[src/rtl/uart_stream_writer.sv]
// uart_stream_writer
// AXI4-Lite master that turns a valid/ready byte stream into UART frames.
// After reset it programs the UART's bit timing and stop-bit selection once.
// For each byte it then runs one fixed sequence:
//   write TDR -> enable TX -> poll CFG until TX-done -> disable TX.
// At most one AXI transaction is in flight, and the read and write channels
// are never active at the same time.
module uart_stream_writer #(
  parameter logic [31:0] BASE_ADDR    = 32'h0000_0000,
  parameter int unsigned CLKS_PER_BIT = 868,
  parameter logic [1:0]  STOP_SEL     = 2'b00,
  parameter int unsigned POLL_GAP     = 8,
  parameter int unsigned MAX_POLLS    = 65535
) (
  input  logic        s_axi_aclk,
  input  logic        s_axi_aresetn,
  // byte stream in
  input  logic [7:0]  in_data,
  input  logic        in_valid,
  output logic        in_ready,
  output logic        busy,
  output logic        err,
  // AXI4-Lite write address / data / response
  output logic [31:0] m_axi_awaddr,
  output logic        m_axi_awvalid,
  input  logic        m_axi_awready,
  output logic [31:0] m_axi_wdata,
  output logic [3:0]  m_axi_wstrb,
  output logic        m_axi_wvalid,
  input  logic        m_axi_wready,
  input  logic [1:0]  m_axi_bresp,
  input  logic        m_axi_bvalid,
  output logic        m_axi_bready,
  // AXI4-Lite read address / data
  output logic [31:0] m_axi_araddr,
  output logic        m_axi_arvalid,
  input  logic        m_axi_arready,
  input  logic [31:0] m_axi_rdata,
  input  logic [1:0]  m_axi_rresp,
  input  logic        m_axi_rvalid,
  output logic        m_axi_rready
);

  // UART register map
  localparam logic [31:0] C_OFF_CPB = 32'h0000_0000;
  localparam logic [31:0] C_OFF_STP = 32'h0000_0004;
  localparam logic [31:0] C_OFF_TDR = 32'h0000_000C;
  localparam logic [31:0] C_OFF_CFG = 32'h0000_0010;

  // CFG values: bit0 = TX enable, bit1 = write-1-to-clear TX flag while
  // preserving the RX flag, bit2 (read) = TX done.
  localparam logic [31:0] C_CFG_TX_OFF = 32'h0000_0002;
  localparam logic [31:0] C_CFG_TX_ON  = 32'h0000_0003;

  localparam logic [31:0] C_CPB_VALUE  = 32'(CLKS_PER_BIT);
  localparam logic [15:0] C_POLL_GAP   = 16'(POLL_GAP);
  localparam logic [15:0] C_MAX_POLLS  = 16'(MAX_POLLS);

  typedef enum logic [3:0] {
    S_INIT_CPB,
    S_INIT_STP,
    S_INIT_CFG,
    S_IDLE,
    S_WR_TDR,
    S_WR_EN,
    S_RD_CFG,
    S_POLL_WAIT,
    S_WR_DIS
  } state_t;

  state_t      r_state;
  // Set once the current state's AXI transaction has been issued; cleared
  // when its final handshake completes so the next state issues afresh.
  logic        r_started;
  logic [7:0]  r_byte;
  logic [15:0] r_poll_cnt;
  logic [15:0] r_gap_cnt;
  logic        r_err;

  logic [31:0] r_awaddr;
  logic        r_awvalid;
  logic [31:0] r_wdata;
  logic        r_wvalid;
  logic        r_bready;
  logic [31:0] r_araddr;
  logic        r_arvalid;
  logic        r_rready;

  logic        w_is_write;
  logic [31:0] w_wr_addr;
  logic [31:0] w_wr_data;
  state_t      w_wr_next;
  logic [15:0] w_poll_next;
  logic        w_poll_limit;
  logic [15:0] w_gap_next;
  logic        w_gap_done;
  logic        w_rd_error;
  logic        w_tx_done;

  // Address, data and successor state for whichever write state is active.
  always_comb begin
    w_is_write = 1'b1;
    w_wr_addr  = BASE_ADDR + C_OFF_CFG;
    w_wr_data  = C_CFG_TX_OFF;
    w_wr_next  = S_IDLE;
    case (r_state)
      S_INIT_CPB: begin
        w_wr_addr = BASE_ADDR + C_OFF_CPB;
        w_wr_data = C_CPB_VALUE;
        w_wr_next = S_INIT_STP;
      end
      S_INIT_STP: begin
        w_wr_addr = BASE_ADDR + C_OFF_STP;
        w_wr_data = {30'b0, STOP_SEL};
        w_wr_next = S_INIT_CFG;
      end
      S_INIT_CFG: begin
        w_wr_addr = BASE_ADDR + C_OFF_CFG;
        w_wr_data = C_CFG_TX_OFF;
        w_wr_next = S_IDLE;
      end
      S_WR_TDR: begin
        w_wr_addr = BASE_ADDR + C_OFF_TDR;
        w_wr_data = {24'b0, r_byte};
        w_wr_next = S_WR_EN;
      end
      S_WR_EN: begin
        w_wr_addr = BASE_ADDR + C_OFF_CFG;
        w_wr_data = C_CFG_TX_ON;
        w_wr_next = S_RD_CFG;
      end
      S_WR_DIS: begin
        w_wr_addr = BASE_ADDR + C_OFF_CFG;
        w_wr_data = C_CFG_TX_OFF;
        w_wr_next = S_IDLE;
      end
      default: begin
        w_is_write = 1'b0;
      end
    endcase
  end

  // Poll bookkeeping: a read that comes back without TX-done counts toward
  // the timeout; the gap counter spaces out successive CFG reads.
  assign w_poll_next  = r_poll_cnt + 16'd1;
  assign w_poll_limit = (w_poll_next >= C_MAX_POLLS);
  assign w_gap_next   = r_gap_cnt + 16'd1;
  assign w_gap_done   = (w_gap_next >= C_POLL_GAP);
  assign w_rd_error   = (m_axi_rresp != 2'b00);
  assign w_tx_done    = m_axi_rdata[2];

  // Only the TX-done bit of CFG is meaningful to this master.
  logic w_unused_rdata;
  assign w_unused_rdata = ^{m_axi_rdata[31:3], m_axi_rdata[1:0]};

  // Sequencer: one state per register access, AXI outputs registered here.
  always_ff @(posedge s_axi_aclk or negedge s_axi_aresetn) begin
    if (!s_axi_aresetn) begin
      r_state    <= S_INIT_CPB;
      r_started  <= 1'b0;
      r_byte     <= 8'h00;
      r_poll_cnt <= 16'h0000;
      r_gap_cnt  <= 16'h0000;
      r_err      <= 1'b0;
      r_awaddr   <= 32'h0;
      r_awvalid  <= 1'b0;
      r_wdata    <= 32'h0;
      r_wvalid   <= 1'b0;
      r_bready   <= 1'b0;
      r_araddr   <= 32'h0;
      r_arvalid  <= 1'b0;
      r_rready   <= 1'b0;
    end else if (w_is_write) begin
      if (!r_started) begin
        // Address and data go out together; bready stays up until B.
        r_awaddr  <= w_wr_addr;
        r_wdata   <= w_wr_data;
        r_awvalid <= 1'b1;
        r_wvalid  <= 1'b1;
        r_bready  <= 1'b1;
        r_started <= 1'b1;
      end else begin
        if (r_awvalid && m_axi_awready) begin
          r_awvalid <= 1'b0;
        end
        if (r_wvalid && m_axi_wready) begin
          r_wvalid <= 1'b0;
        end
        if (r_bready && m_axi_bvalid) begin
          r_bready  <= 1'b0;
          r_started <= 1'b0;
          // A slave error is recorded but the sequence still runs to the
          // end so TX is never left enabled.
          if (m_axi_bresp != 2'b00) begin
            r_err <= 1'b1;
          end
          if (r_state == S_WR_TDR) begin
            r_poll_cnt <= 16'h0000;
          end
          r_state <= w_wr_next;
        end
      end
    end else begin
      case (r_state)
        S_IDLE: begin
          if (in_valid) begin
            r_byte  <= in_data;
            r_state <= S_WR_TDR;
          end
        end
        S_RD_CFG: begin
          if (!r_started) begin
            r_araddr  <= BASE_ADDR + C_OFF_CFG;
            r_arvalid <= 1'b1;
            r_started <= 1'b1;
          end else begin
            if (r_arvalid && m_axi_arready) begin
              r_arvalid <= 1'b0;
              r_rready  <= 1'b1;
            end
            if (r_rready && m_axi_rvalid) begin
              r_rready  <= 1'b0;
              r_started <= 1'b0;
              if (w_rd_error) begin
                // An unreadable CFG is treated as done so TX gets disabled.
                r_err   <= 1'b1;
                r_state <= S_WR_DIS;
              end else if (w_tx_done) begin
                r_state <= S_WR_DIS;
              end else begin
                r_poll_cnt <= w_poll_next;
                if (w_poll_limit) begin
                  r_err   <= 1'b1;
                  r_state <= S_WR_DIS;
                end else begin
                  r_gap_cnt <= 16'h0000;
                  r_state   <= S_POLL_WAIT;
                end
              end
            end
          end
        end
        S_POLL_WAIT: begin
          if (w_gap_done) begin
            r_state <= S_RD_CFG;
          end else begin
            r_gap_cnt <= w_gap_next;
          end
        end
        default: begin
          r_state <= S_INIT_CPB;
        end
      endcase
    end
  end

  assign in_ready      = (r_state == S_IDLE);
  assign busy          = (r_state != S_IDLE);
  assign err           = r_err;

  assign m_axi_awaddr  = r_awaddr;
  assign m_axi_awvalid = r_awvalid;
  assign m_axi_wdata   = r_wdata;
  assign m_axi_wstrb   = 4'hF;
  assign m_axi_wvalid  = r_wvalid;
  assign m_axi_bready  = r_bready;
  assign m_axi_araddr  = r_araddr;
  assign m_axi_arvalid = r_arvalid;
  assign m_axi_rready  = r_rready;

endmodule

[config.mk]
export PLATFORM = ihp-sg13g2
export DESIGN_NAME = uart_stream_writer
export DESIGN_NICKNAME = d
export VERILOG_FILES = /design/src/rtl/uart_stream_writer.sv
export SDC_FILE = /design/constraint.sdc
export NUM_CORES = 1
export LEC_CHECK = 0
export ABC_AREA = 1
export BUFFER_PORTS_ARGS = -buffer_cell sg13g2_buf_2
export CORE_ASPECT_RATIO = 0.9
export CORE_MARGIN = 30
export CORE_UTILIZATION = 40
export CTS_BUF_LIST = sg13g2_buf_16
export CTS_CLUSTER_SIZE = 5
export DETAILED_ROUTE_END_ITERATION = 6
export GPL_ROUTABILITY_DRIVEN = 1
export PLACE_DENSITY = 0.8
export SLEW_MARGIN = 5
export SYNTH_ARGS = -nofsm -noshare
export SYNTH_HDL_FRONTEND = slang
export SYNTH_SLANG_ARGS = --single-unit
[constraint.sdc]
create_clock -name s_axi_aclk -period 1.9 [get_ports s_axi_aclk]
set_input_delay 0 -clock s_axi_aclk [delete_from_list [all_inputs] [get_ports s_axi_aclk]]
set_output_delay 0 -clock s_axi_aclk [all_outputs]
set_load 0.02 [all_outputs]
# == Word level (Yosys, flattened, before mapping) ==
# Index checks and enable logic that the tools add are counted.
# op_classes
muxes,57
bitwise_logic,2
n_eq_ne,29
n_reduce_logical,26
addsub,2
n_lt_le_gt_ge,2
# ops
op,count
$mux W16,15
$mux W4,10
$pmux W10 S4,1
$add A16 B1 Y16 const B,2
$pmux W16 S2,1
$mux W1,27
$reduce_and A8 Y1,3
$eq A4 B3 Y1 const B,4
$ge A16 B16 Y1 const B,1
$ge A16 B4 Y1 const B,1
$ne A2 B1 Y1 const B,8
$ne A2 B2 Y1 const B,8
$pmux W5 S3,1
$pmux W3 S4,1
$pmux W4 S3,1
$reduce_bool A2 Y1,6
$reduce_and A3 Y1,3
$eq A4 B2 Y1 const B,2
$reduce_and A2 Y1,4
$ne A3 B3 Y1 const B,2
$reduce_and A6 Y1,1
$reduce_or A6 Y1,1
$logic_and A1 B1 Y1,5
$eq A4 B1 Y1 const B,1
other kinds (8),9
# word_totals
out_inout_bits,108
wordCells,132
register_bits,116

# == Depth between registers and ports, before layout ==
# Gate-level depths: netlist of the first run.
# logic_depth
depth_word,9
depth_mapped,19
depth_no_buf,18

# == Worst setup path before layout of the first run ==
# No wires, ideal clock.
# synth_path
kind,reg2reg
startpoint,register r_gap_cnt[0]
endpoint,register r_gap_cnt[7]
required_time_ps,1780
period_less_slack_ps,1691
setup_ps,120
path_slack_ps,209
arrival_ps,1571
stages_incl_launch_ff,15
cell_sequence,dfrbpq_1 nand2_2 nor3_2 nand4_1 nor3_2 nand4_1 nor2_2 xnor2_1 nor2b_2 nand2_1 nand2_1 nand2_2 inv_4 buf_8 nor2_1
# synth_via
elab_chain_cells,4
elab_cells_between_ends,6
cone_classes,add/sub (1); order compare (1); eq/ne (1); mux (2); reduce/logical (1)
# synth_lines
element,line,rtl
"start, declared",77,logic [15:0] r_gap_cnt;
"start signal, assigned",247,r_gap_cnt <= w_gap_next;
$add A16 B1 Y16 (*),147,assign w_gap_next = r_gap_cnt + 16'd1;
$ge A16 B4 Y1,148,assign w_gap_done = (w_gap_next >= C_POLL_GAP);
$ne A2 B2 Y1 (no source line),--,
$reduce_and A8 Y1 (no source line),--,
# Every way passes the cells marked *; elsewhere a longest branch is shown, timed or not. The select of a mux whose other input is x is not followed.
# A chain may end at the register's enable or synchronous reset.

# == Worst setup path in the final report of the first run ==
# layout_path
startpoint,register r_gap_cnt[0]
endpoint,register r_gap_cnt[0]
# The elaborated chain is that of the path after synthesis.

==> metrics.md, run 1 <==
| Metric | Value |
|---|---|
| Run status | finished, violations left |
| Failing checks | max-fanout violations |
| CP Buf/Inv Count | 1 |
| Residual DRC | 0 |
| First-pass GRT wire length | 19.5 mm |
| Final Max Slew Viols | 0 |
| Hold_ws | 0.0351 ns |
| Number of global-route vias before repair | 2886 |
| Dpl ws | 0.0284 ns |
| Clock buffer depth | 2 |
| Die height | between 150 and 200 um |
| Worst path most repeated cell | nand2_2 |
| Sequential share of power | 48.4% |
| Initial antenna violation count | 0 |
| PnR Total Power | approximately 3.6 mW |
| Sw Share | 15.5% |
| Yosys warnings | 1 |
| Setup WS post-layout | 0.0645 ns |
| Combinational share of power | under 10% |
| Skew final | 0.00362 ns |
| P_sw | 0.563 mW |
| Worst slew margin | 85.7% |
| CP endpoint kind | register |
| Num tapcells | 0 |
| Worst vdd ir | 14500 uV |
| Clock latency on the worst-skew pair | 0.21 ns |
| CTS H-tree depth | 4 |
| Post-Syn Area per Cell | 14.0 um2 |
| Largest net degree at the start of global routing | 17 |
| Max-fanout violation count | 1 |
| Yosys cell types | 32 |
| Max_cap viols | 0 |
| Num ports | 160 |
| Mean routed wirelength per cell | between 20 and 30 um |
| Antenna-violating nets left | 0 |
| CTS Buf Count | 17 |
| Site Rows | 31 |
| P&R area growth vs syn | 26.1% |
| Clock Power Share | ~48% |
| Final Hold Vio Count | 0 |
| Total track usage | 5.20% |
| Detailed Place HPWL | ~11 mm |
| Cell at the slowest stage of the critical path | nand4_1 |
| Leakage power | 525 nW |
| Worst setup path class | reg -> reg |
| CTS tree | done |
| Tcrit/Tclk final | 96.6% |
| FMAX | 545 MHz |
| Diode count | 0 |
| Synth Register Bits | 64 |
| Die Area | ~35000 um2 |
| Post-synthesis sequential area ratio | 49.6% |
| Worst Path Arrival | ~1.9 ns |
| Minimum clock period | 1.84 ns |
| CP Launch Type | register |
| Power density over the cells | around 460 nW/um2 |
| Endpoints failing setup | 0 |
| Worst slew pin tran | 0.359 ns |
| Max FO, Critical Path | 4 |
| Layout cell share with drive strength beyond 1 | 17.5% |
| RD Place Congestion | between 0.5 and 0.6 |
| PortBufs | 42 |
| CP peak stage delay | 0.20 ns |
| Clock sinks | 64 |
| WL final | 14.0 mm |
| 1st-iter DRT viols | 120 |
| Req. time, crit path | 1.99 ns |
| Global route total overflow | 0 |
| Kind of cell adding the most delay to the critical path | simple AND/OR/NAND/NOR gates |
| CTS Root Cell | buf_16 |
| Worst-path clk slew | 0.02 ns |
| Chip Width | 193 um |
| Synth Cell Area | 6330 um2 |
| Starting Density | around two fifths |
| Via-to-Cell Ratio | 5.13 |
| Cell Int Power | ~3.1 mW |
| Cell breakdown of the critical path | nand2_2, nor3_2, nand4_1, nor3_2, nand4_1, nor2_2, xnor2_1, nor2b_2, nand2_2, nand2_2, nand2_2, buf_2, nand2_1, nand2_1 |
| Final Net Count | 608 |
| RSZ-0062 raised after global routing | true |
| Via count | 2843 |
| Hold Path Class | in -> reg |
| Syn Inst Count | 453 |
| Core area | roughly 15000 um2 |
| 1st-pass router iterations | 4 |
[routing by layer]
layer	wire length [um]	vias to the layer above	global-route usage (%)
Metal1	-	1530	-
Metal2	7290	1251	12.5
Metal3	6310	62	8.67
Metal4	378	0	0.0131
Metal5	0	-	0
[worst reg2reg max path, stage by stage (launching register included)]
cell      delay (ns)
dfrbpq_2        0.19
nand2_2         0.09
nor3_2          0.13
nand4_1         0.20
nor3_2          0.14
nand4_1         0.18
nor2_2          0.14
xnor2_1         0.12
nor2b_2         0.14
nand2_2         0.06
nand2_2         0.05
nand2_2         0.09
buf_2           0.10
nand2_1         0.04
nand2_1         0.05
[synth_stat cells, drive strengths merged]
master  count  share of area [%]
inv        45                4.0
or3         1               0.20
tielo       1               0.11
and3        2               0.40
and4        1               0.23
a221oi      2               0.46
or2         1               0.14
nand3      24                3.4
nor2       58                7.1
nand2      68                8.0
xnor2       7                1.6
buf        91                 11
tiehi       1               0.11
a21o        4               0.80
nor4        3               0.52
mux2        5                1.4
and2        3               0.43
nand2b      7                1.0
nand4       5               0.86
nor3       19                3.0
a22oi       1               0.17
nor2b       8                1.2
dfrbpq     64                 50
o21ai      21                3.0
a21oi      11                1.6
[path summary, 6_finish.rpt]
check / startpoint / end / slack (ns) / cells after the start
setup / recovery: r_gap_cnt[0] / r_gap_cnt[0] / 0.06 / 14
hold / removal: m_axi_wready / m_axi_wvalid / 0.04 / 3
setup reg to reg: r_gap_cnt[0] / r_gap_cnt[0] / 0.06 / 14
hold reg to reg: m_axi_araddr[4] / m_axi_araddr[4] / 0.28 / 1
max in group asynchronous: s_axi_aresetn / r_byte[5] / 1.26 / 4
min in group asynchronous: s_axi_aresetn / r_state[0] / 0.14 / 2
[kinds of logic (layout without fill, tap and decap cells)]
| logic type | Yosys count | in the layout | synth area share [%] |
|---|---|---|---|
| buf+inv | 136 | 153 | 14.7 |
| other cells | 2 | 86 | 0.229 |
| compound gates | 39 | 39 | 6.02 |
| flops | 64 | 64 | 49.6 |
| simple gates | 200 | 200 | 26.5 |
| mux | 5 | 5 | 1.43 |
| xor+xnor | 7 | 7 | 1.61 |
[cells in the final DEF, fill, tap and decap left out]
| cell | count |
|---|---|
| mux2_1 | 5 |
| nor4_1 | 2 |
| nand2b_1 | 7 |
| inv_4 | 1 |
| tiehi | 4 |
| a21o_1 | 4 |
| nor4_2 | 1 |
| dlygate4sd3_1 | 9 |
| nor3_1 | 16 |
| buf_1 | 33 |
| xnor2_1 | 7 |
| nor2_1 | 46 |
| nor2b_2 | 2 |
| buf_8 | 1 |
| tielo | 82 |
| dfrbpq_2 | 3 |
| a221oi_1 | 2 |
| or2_1 | 1 |
| and2_1 | 3 |
| inv_1 | 43 |
| nor3_2 | 3 |
| buf_16 | 18 |
| nand2_2 | 8 |
| a22oi_1 | 1 |
| and3_1 | 2 |
| and4_1 | 1 |
| o21ai_1 | 21 |
| nor2_2 | 12 |
| nor2b_1 | 6 |
| nand4_1 | 5 |
| or3_1 | 1 |
| dfrbpq_1 | 61 |
| inv_2 | 1 |
| buf_2 | 46 |
| nand2_1 | 60 |
| buf_4 | 1 |
| nand3_1 | 24 |
| a21oi_1 | 11 |
[layout make-up]
type	count	area, um2
clock buffer	17	771
multi-input combinational	251	2300
tie	86	624
inverter	45	252
timing repair buffer	91	887
sequential	64	3140
fill	841	7490
[state kept, by name, summed over array words and instances, names as in the netlist]
| name | count |
|---|---|
| r_started | 1 |
| m_axi_arvalid | 1 |
| m_axi_wvalid | 1 |
| m_axi_rready | 1 |
| r_byte | 8 |
| r_gap_cnt | 16 |
| r_state | 4 |
| m_axi_wdata | 9 |
| err | 1 |
| m_axi_bready | 1 |
| m_axi_awaddr | 3 |
| r_poll_cnt | 16 |
| m_axi_awvalid | 1 |
| m_axi_araddr | 1 |
[per-stage QoR]
| step | area [um2] | std cells | util, % | setup TNS, ns |
|---|---|---|---|---|
| finish | 7980 | 554 | 51.6 | 0 |
| global route | 7980 | 554 | 51.6 | -1.36 |
| CTS | 7770 | 541 | 50.3 | 0 |
| detailed placement | 6850 | 514 | 44.3 | 0 |
| global placement | 6850 | 514 | 44.3 | 0 |
| floorplan | 6940 | 537 | - | 0 |
[power groups by stage]
stage | clock [mW] | sequential (mW) | combinational [mW]
floorplan | 0 | 1.77 | 0.105
global placement | 0 | 1.77 | 0.105
detailed placement | 0 | 1.77 | 0.107
CTS | 1.76 | 1.76 | 0.119
global route | 1.81 | 1.76 | 0.147
finish | 1.74 | 1.76 | 0.133
[what timing repair did]
| action | in CTS | in global routing |
|---|---|---|
| hold buffers | 9 | 0 |
| setup endpoints to repair | 14 | 21 |
| gates resized for setup | 0 | 21 |
| pin swaps | 1 | 7 |
| endpoints found under the hold margin | 9 | 0 |
| setup buffers | 1 | 13 |
| gates cloned | 0 | 0 |
(Power assumes the default switching activity.)
==> run 2, diff against run 1 <==
--- a/config.mk
+++ b/config.mk
@@ -14,6 +14,7 @@
 export CTS_CLUSTER_SIZE = 5
 export DETAILED_ROUTE_END_ITERATION = 6
 export GPL_ROUTABILITY_DRIVEN = 1
+export MAX_ROUTING_LAYER = Metal4
 export PLACE_DENSITY = 0.8
 export SLEW_MARGIN = 5
 export SYNTH_ARGS = -nofsm -noshare
==> run 2 against run 1 <==
  * Maximum frequency down 0.85%
  * Hold slack improved by 0.0011 ns
  * Wire length down 0.16%
  * The flow still finishes with violations (max-fanout violations)
  * Via count decreased by 0.95%
  * Sequential power barely moved
  * Power about the same
  * Global-route usage increased by 2.0 points
  * Critical path depth rose by 1
  * Clock skew grew 0.0011 ns
  * Core utilization hardly changed
  * Non-clock buffer count is 1 lower
==> metrics.md, run 2 (same netlist as run 1, synthesis figures left out) <==
| Metric | Value |
|---|---|
| FF+latch area | 3140 um2 |
| WL final | ~14 mm |
| Worst path most repeated cell | nand2_2 |
| Via count | 2816 |
| Final Max Slew Viols | 0 |
| Worst-path clk slew | 0.02 ns |
| P_sw | 0.564 mW |
| Antenna-violating nets left | 0 |
| Sw Share | 15.5% |
| CP Launch Type | register |
| Worst Path Arrival | between 1.5 and 2 ns |
| Worst setup endpoint | r_gap_cnt[6] |
| CTS Root Cell | buf_16 |
| Worst slew pin tran | roughly 0.36 ns |
| Site Rows | 31 |
| Setup WS post-layout | 0.0487 ns |
| Sequential share of power | roughly 48% |
| Initial antenna violation count | 0 |
| Final Net Count | approximately 610 |
| Combinational share of power | 3.7% |
| Global route total overflow | 0 |
| CTS H-tree depth | 4 |
| Post-Layout Cell Count | 553 |
| P&R area growth vs syn | 26.0% |
| Residual DRC | 0 |
| CP peak stage delay | around 0.2 ns |
| First-pass GRT wire length | 19.6 mm |
| Max-fanout violation count | 1 |
| Most frequent cells in the layout | 82 x tielo, 61 x dfrbpq_1, 60 x nand2_1 |
| Diode count | 0 |
| Failing checks | max-fanout violations |
| Die height | 179 um |
| Endpoints failing setup | 0 |
| Worst setup path class | reg -> reg |
| Mean routed wirelength per cell | 25.2 um |
| Number of global-route vias before repair | roughly 2900 |
| 1st-iter DRT viols | 140 |
| RD Place Congestion | ~0.74 |
| Hold Path Class | in -> reg |
| Worst r2r src | r_gap_cnt[0] |
| Fill count | 840 |
| Clock latency on the worst-skew pair | 0.21 ns |
| Leakage power | 526 nW |
| RSZ-0062 raised after global routing | true |
| CP Buf/Inv Count | 3 |
| Num tapcells | 0 |
| Multi-input gate area | 2300 um2 |
| Starting Density | 40.9% |
| Critical path depth in cells | 15 |
| Reg2reg end | r_gap_cnt[6] |
| Layout cell share with drive strength beyond 1 | 17.5% |
| CTS Buf Count | 17 |
| Max FO, Critical Path | 8 |
| Power density over the cells | 456 nW/um2 |
| R2R Setup Slk | 0.05 ns |
| PortBufs | 42 |
| Largest net degree at the start of global routing | 17 |
| Cell at the slowest stage of the critical path | nand4_1 |
| Run status | finished, violations left |
| Setup TNS | 0 ns |
| Worst vdd ir | 14500 uV |
| Num ports | 160 |
| 1st-pass router iterations | 6 |
| Clock buffer depth | 2 |
| Worst slew margin | between 80% and 90% |
| Tcrit/Tclk final | 97.4% |
| FMAX | 540 MHz |
| Commonest non-fill, non-tap cell in the layout | tielo |
| Kind of cell adding the most delay to the critical path | simple AND/OR/NAND/NOR gates |
| Clock Power Share | 47.9% |
| Cell Int Power | 3.07 mW |
| Detailed Place HPWL | between 10 and 15 mm |
| Die Area | 34500 um2 |
| CP endpoint kind | register |
| CTS tree | done |
| Minimum clock period | 1.85 ns |
| R2r worst-path depth | 15 |
| Dpl ws | 0.0284 ns |
| Chip Width | about 190 um |
| Skew final | 0.00471 ns |
| Final Hold Vio Count | 0 |
| Core area | 15500 um2 |
| Via-to-Cell Ratio | 5.09 |
| Max_cap viols | 0 |
| Req. time, crit path | 1.99 ns |
| Clock sinks | 64 |
| Total track usage | 7.22% |
| # placed instances | 514 |
| Cell breakdown of the critical path | nand2_2, nor3_2, nand4_1, nor3_2, nand4_1, buf_2, xnor2_1, nand3_1, nor2b_2, nand2_2, nand2_2, nand2_2, inv_4, buf_16, nor2b_1 |
| Critical path origin | r_gap_cnt[0] |
run 2: changes by cell type in the layout (fill, tap and decap cells not counted), sizes merged:
| cell | previous run | this run |
|---|---|---|
| buf | 99 | 98 |
run 2: power by group through the flow:
stage / clock [mW] / sequential [mW] / combinational [mW]
2_1_floorplan: 0 / 1.77 / 0.105
3_3_place_gp: 0 / 1.77 / 0.105
3_5_place_dp: 0 / 1.77 / 0.107
4_1_cts: 1.76 / 1.76 / 0.119
5_1_grt: 1.81 / 1.76 / 0.147
6_report: 1.74 / 1.76 / 0.133
run 2: worst min path at each step:
| stage | slack, ns | from | end | cells after the start |
|---|---|---|---|---|
| final | 0.04 | m_axi_wready | m_axi_wvalid | 3 |
| after global routing | 0.03 | m_axi_bvalid | m_axi_bready | 3 |
| after CTS | 0.02 | m_axi_wready | m_axi_wvalid | 3 |
| after detailed placement | 0.19 | m_axi_arready | m_axi_rready | 3 |
| after global placement | 0.19 | in_data[4] | r_byte[4] | 3 |
| after floorplan | 0.1 | s_axi_aresetn | err | 0 |
run 2: through the flow:
step	power [mW]	hold WS, ns	util [%]	instance area [um2]
after floorplan	1.88	0.0970	-	6940
after global placement	1.88	0.186	44.3	6850
after detailed placement	1.88	0.190	44.3	6850
after CTS	3.64	0.0158	50.3	7770
after global routing	3.71	0.0255	51.5	7970
final	3.64	0.0362	51.5	7970
run 2: cell type report:
cell class | instances | share of cell area [%]
Clock buffer | 17 | 9.67
Inverter | 45 | 3.16
Multi-Input combinational cell | 251 | 28.9
Sequential cell | 64 | 39.4
Tie cell | 86 | 7.83
Timing Repair Buffer | 90 | 11.0
run 2: metal layers:
| metal | part of all wire, % | routed length (um) | vias up | global-route usage [%] |
|---|---|---|---|---|
| Metal5 | 0 | 0 | - | - |
| Metal4 | 2.0 | 286 | 0 | 0.0131 |
| Metal3 | 45 | 6290 | 56 | 8.67 |
| Metal2 | 53 | 7370 | 1236 | 12.5 |
| Metal1 | - | - | 1524 | - |
run 2: tightest hold or removal path: stages:
cell	delay, ns
buf_2	0.05
nand2_1	0.04
a21o_1	0.11
run 2: repair_timing:
| action | in CTS | in global routing |
|---|---|---|
| setup buffers | 1 | 12 |
| pin swaps | 1 | 9 |
| hold buffers | 9 | 0 |
| endpoints found under the setup margin | 14 | 21 |
| hold endpoints to repair | 9 | 0 |
| resized for setup | 0 | 20 |
==> run 3, diff against run 2 <==
--- a/config.mk
+++ b/config.mk
@@ -7,7 +7,7 @@
 export LEC_CHECK = 0
 export ABC_AREA = 1
 export BUFFER_PORTS_ARGS = -buffer_cell sg13g2_buf_2
-export CORE_ASPECT_RATIO = 0.9
+export CORE_ASPECT_RATIO = 2
 export CORE_MARGIN = 30
 export CORE_UTILIZATION = 40
 export CTS_BUF_LIST = sg13g2_buf_16
==> run 3 against run 2 <==
  * The flow still finishes with violations (max-fanout violations)
  * Non-clock buffer count is 3 lower
  * Global-route usage is 0.46 points higher
  * Register-to-register slack better by 0.09 ns
  * Clock skew is essentially flat
  * Critical path type unchanged
  * Critical endpoint is now r_gap_cnt[7]
  * Largest cell class unchanged
  * Largest power group unchanged
==> metrics.md, run 3 (same netlist as run 1, synthesis figures left out) <==
| Metric | Value |
|---|---|
| CP Launch Type | register |
| R2R Setup Slk | 0.14 ns |
| Max_cap viols | 0 |
| Worst setup endpoint | r_gap_cnt[7] |
| PortBufs | 42 |
| Largest net degree at the start of global routing | 17 |
| Antenna-violating nets left | 0 |
| Detailed Place HPWL | about 12 mm |
| # placed instances | 517 |
| Mean routed wirelength per cell | 26.0 um |
| Final Net Count | 604 |
| CTS H-tree depth | 4 |
| 1st-iter DRT viols | 179 |
| Clock buffer depth | 2 |
| Failing checks | max-fanout violations |
| Site Rows | between 40 and 50 |
| CP peak stage delay | 0.20 ns |
| Cell at the slowest stage of the critical path | dfrbpq_2 |
| Starting Density | 41.2% |
| Clock latency on the worst-skew pair | 0.21 ns |
| WL final | 14.3 mm |
| Max FO, Critical Path | 8 |
| Worst setup path class | reg -> reg |
| Global route total overflow | 0 |
| Post-Layout Cell Count | 550 |
| Worst r2r src | r_gap_cnt[0] |
| Die Area | around 35000 um2 |
| Worst-path clk slew | 0.02 ns |
| Total track usage | 7.68% |
| R2r worst-path depth | 16 |
| Layout cell share with drive strength beyond 1 | 17.5% |
| Minimum clock period | 1.76 ns |
| Die height | 238 um |
| Critical path origin | r_gap_cnt[0] |
| Commonest non-fill, non-tap cell in the layout | tielo |
| Most frequent cells in the layout | 82 x tielo, 62 x dfrbpq_1, 61 x nand2_1 |
| Cell breakdown of the critical path | nand2_2, nor3_2, nand4_1, nor3_2, buf_2, nand3_1, nand2_1, nor2b_2, nand3_1, nor2b_2, nand2_2, nand2_2, nand2_2, inv_4, buf_8, nor2_1 |
| Skew final | 0.00452 ns |
| Initial antenna violation count | 0 |
| Via count | ~2900 |
| Power density over the cells | 461 nW/um2 |
| Worst slew pin tran | roughly 0.30 ns |
| CTS Root Cell | buf_16 |
| Reg2reg end | r_gap_cnt[7] |
| RD Place Congestion | 0.726 |
| Diode count | 0 |
| P&R area growth vs syn | 25.1% |
| Leakage power | roughly 510 nW |
| CP endpoint kind | register |
| Worst vdd ir | 6980 uV |
| Worst Path Arrival | 1.85 ns |
| Max-fanout violation count | 1 |
| Hold Path Class | in -> async |
| Endpoints failing setup | 0 |
| Run status | finished, violations left |
| Utilization after layout | 51.5% |
| RSZ-0062 raised after global routing | true |
| CTS tree | done |
| Core area | ~15000 um2 |
| Clock sinks | 64 |
| Number of global-route vias before repair | around 3000 |
| Worst path most repeated cell | nand2_2 |
| First-pass GRT wire length | 21.1 mm |
| Tcrit/Tclk final | 92.6% |
| Req. time, crit path | roughly 2 ns |
| Num tapcells | 0 |
| 1st-pass router iterations | 4 |
| Via-to-Cell Ratio | ~5.2 |
| Residual DRC | 0 |
| FMAX | 568 MHz |
| Final Max Slew Viols | 0 |
| Num ports | 160 |
| CTS Buf Count | 17 |
| Chip Width | 149 um |
| Worst slew margin | 88.0% |
| Final Hold Vio Count | 0 |
[run 3: how the worst min path moves through the flow]
| stage | start | endpoint | slack [ns] | cells past startpoint |
|---|---|---|---|---|
| global placement | in_data[7] | r_byte[7] | 0.18 | 3 |
| global route | s_axi_aresetn | m_axi_wvalid | 0.009 | 1 |
| detailed placement | in_data[7] | r_byte[7] | 0.18 | 3 |
| CTS | s_axi_aresetn | m_axi_awvalid | 0.006 | 1 |
| floorplan | s_axi_aresetn | err | 0.1 | 0 |
| finish | s_axi_aresetn | m_axi_wvalid | 0.02 | 1 |
[run 3: where the power goes]
part / internal (mW) / switching (mW)
clock: 1.29 / 0.469
sequential: 1.76 / 0
combinational: 0.0253 / 0.106
total: 3.07 / 0.575
[run 3: critical path, delay by kind of cell (launching register included)]
family	cells	cell delay [ns]
DFF	1	0.20
buffers and inverters	3	0.25
and+or+nand+nor	13	1.18
[run 3: cell type report]
cell class / instances / area, um2
Tie cell: 86 / 624
Sequential cell: 64 / 3140
Inverter: 45 / 256
Multi-Input combinational cell: 251 / 2280
Clock buffer: 17 / 771
Fill cell: 884 / 7440
Timing Repair Buffer: 87 / 838
[run 3: repair_timing]
item | CTS | global route
endpoints found under the setup margin | 0 | 26
resized for setup | 0 | 15
hold endpoints to repair | 9 | 0
setup buffers | 0 | 7
hold buffers | 9 | 0
[run 3: metrics by stage]
step	total power [mW]	setup TNS, ns	setup WS, ns	hold slack [ns]	cell area, um2
5_1_grt	3.74	-0.112	-0.0224	0.00940	7910
4_1_cts	3.65	0	0.0624	0.00579	7810
6_report	3.65	0	0.140	0.0205	7910
3_5_place_dp	1.88	0	0.0802	0.182	6890
2_1_floorplan	1.88	0	0.209	0.0970	6940
3_3_place_gp	1.88	0	0.176	0.178	6890
[run 3: per-layer routing]
layer	track usage [%]	wire length, um	vias up
Metal1	-	-	1526
Metal2	13.4	6970	1267
Metal3	9.03	6710	80
Metal4	0.335	607	0
Metal5	-	0	-
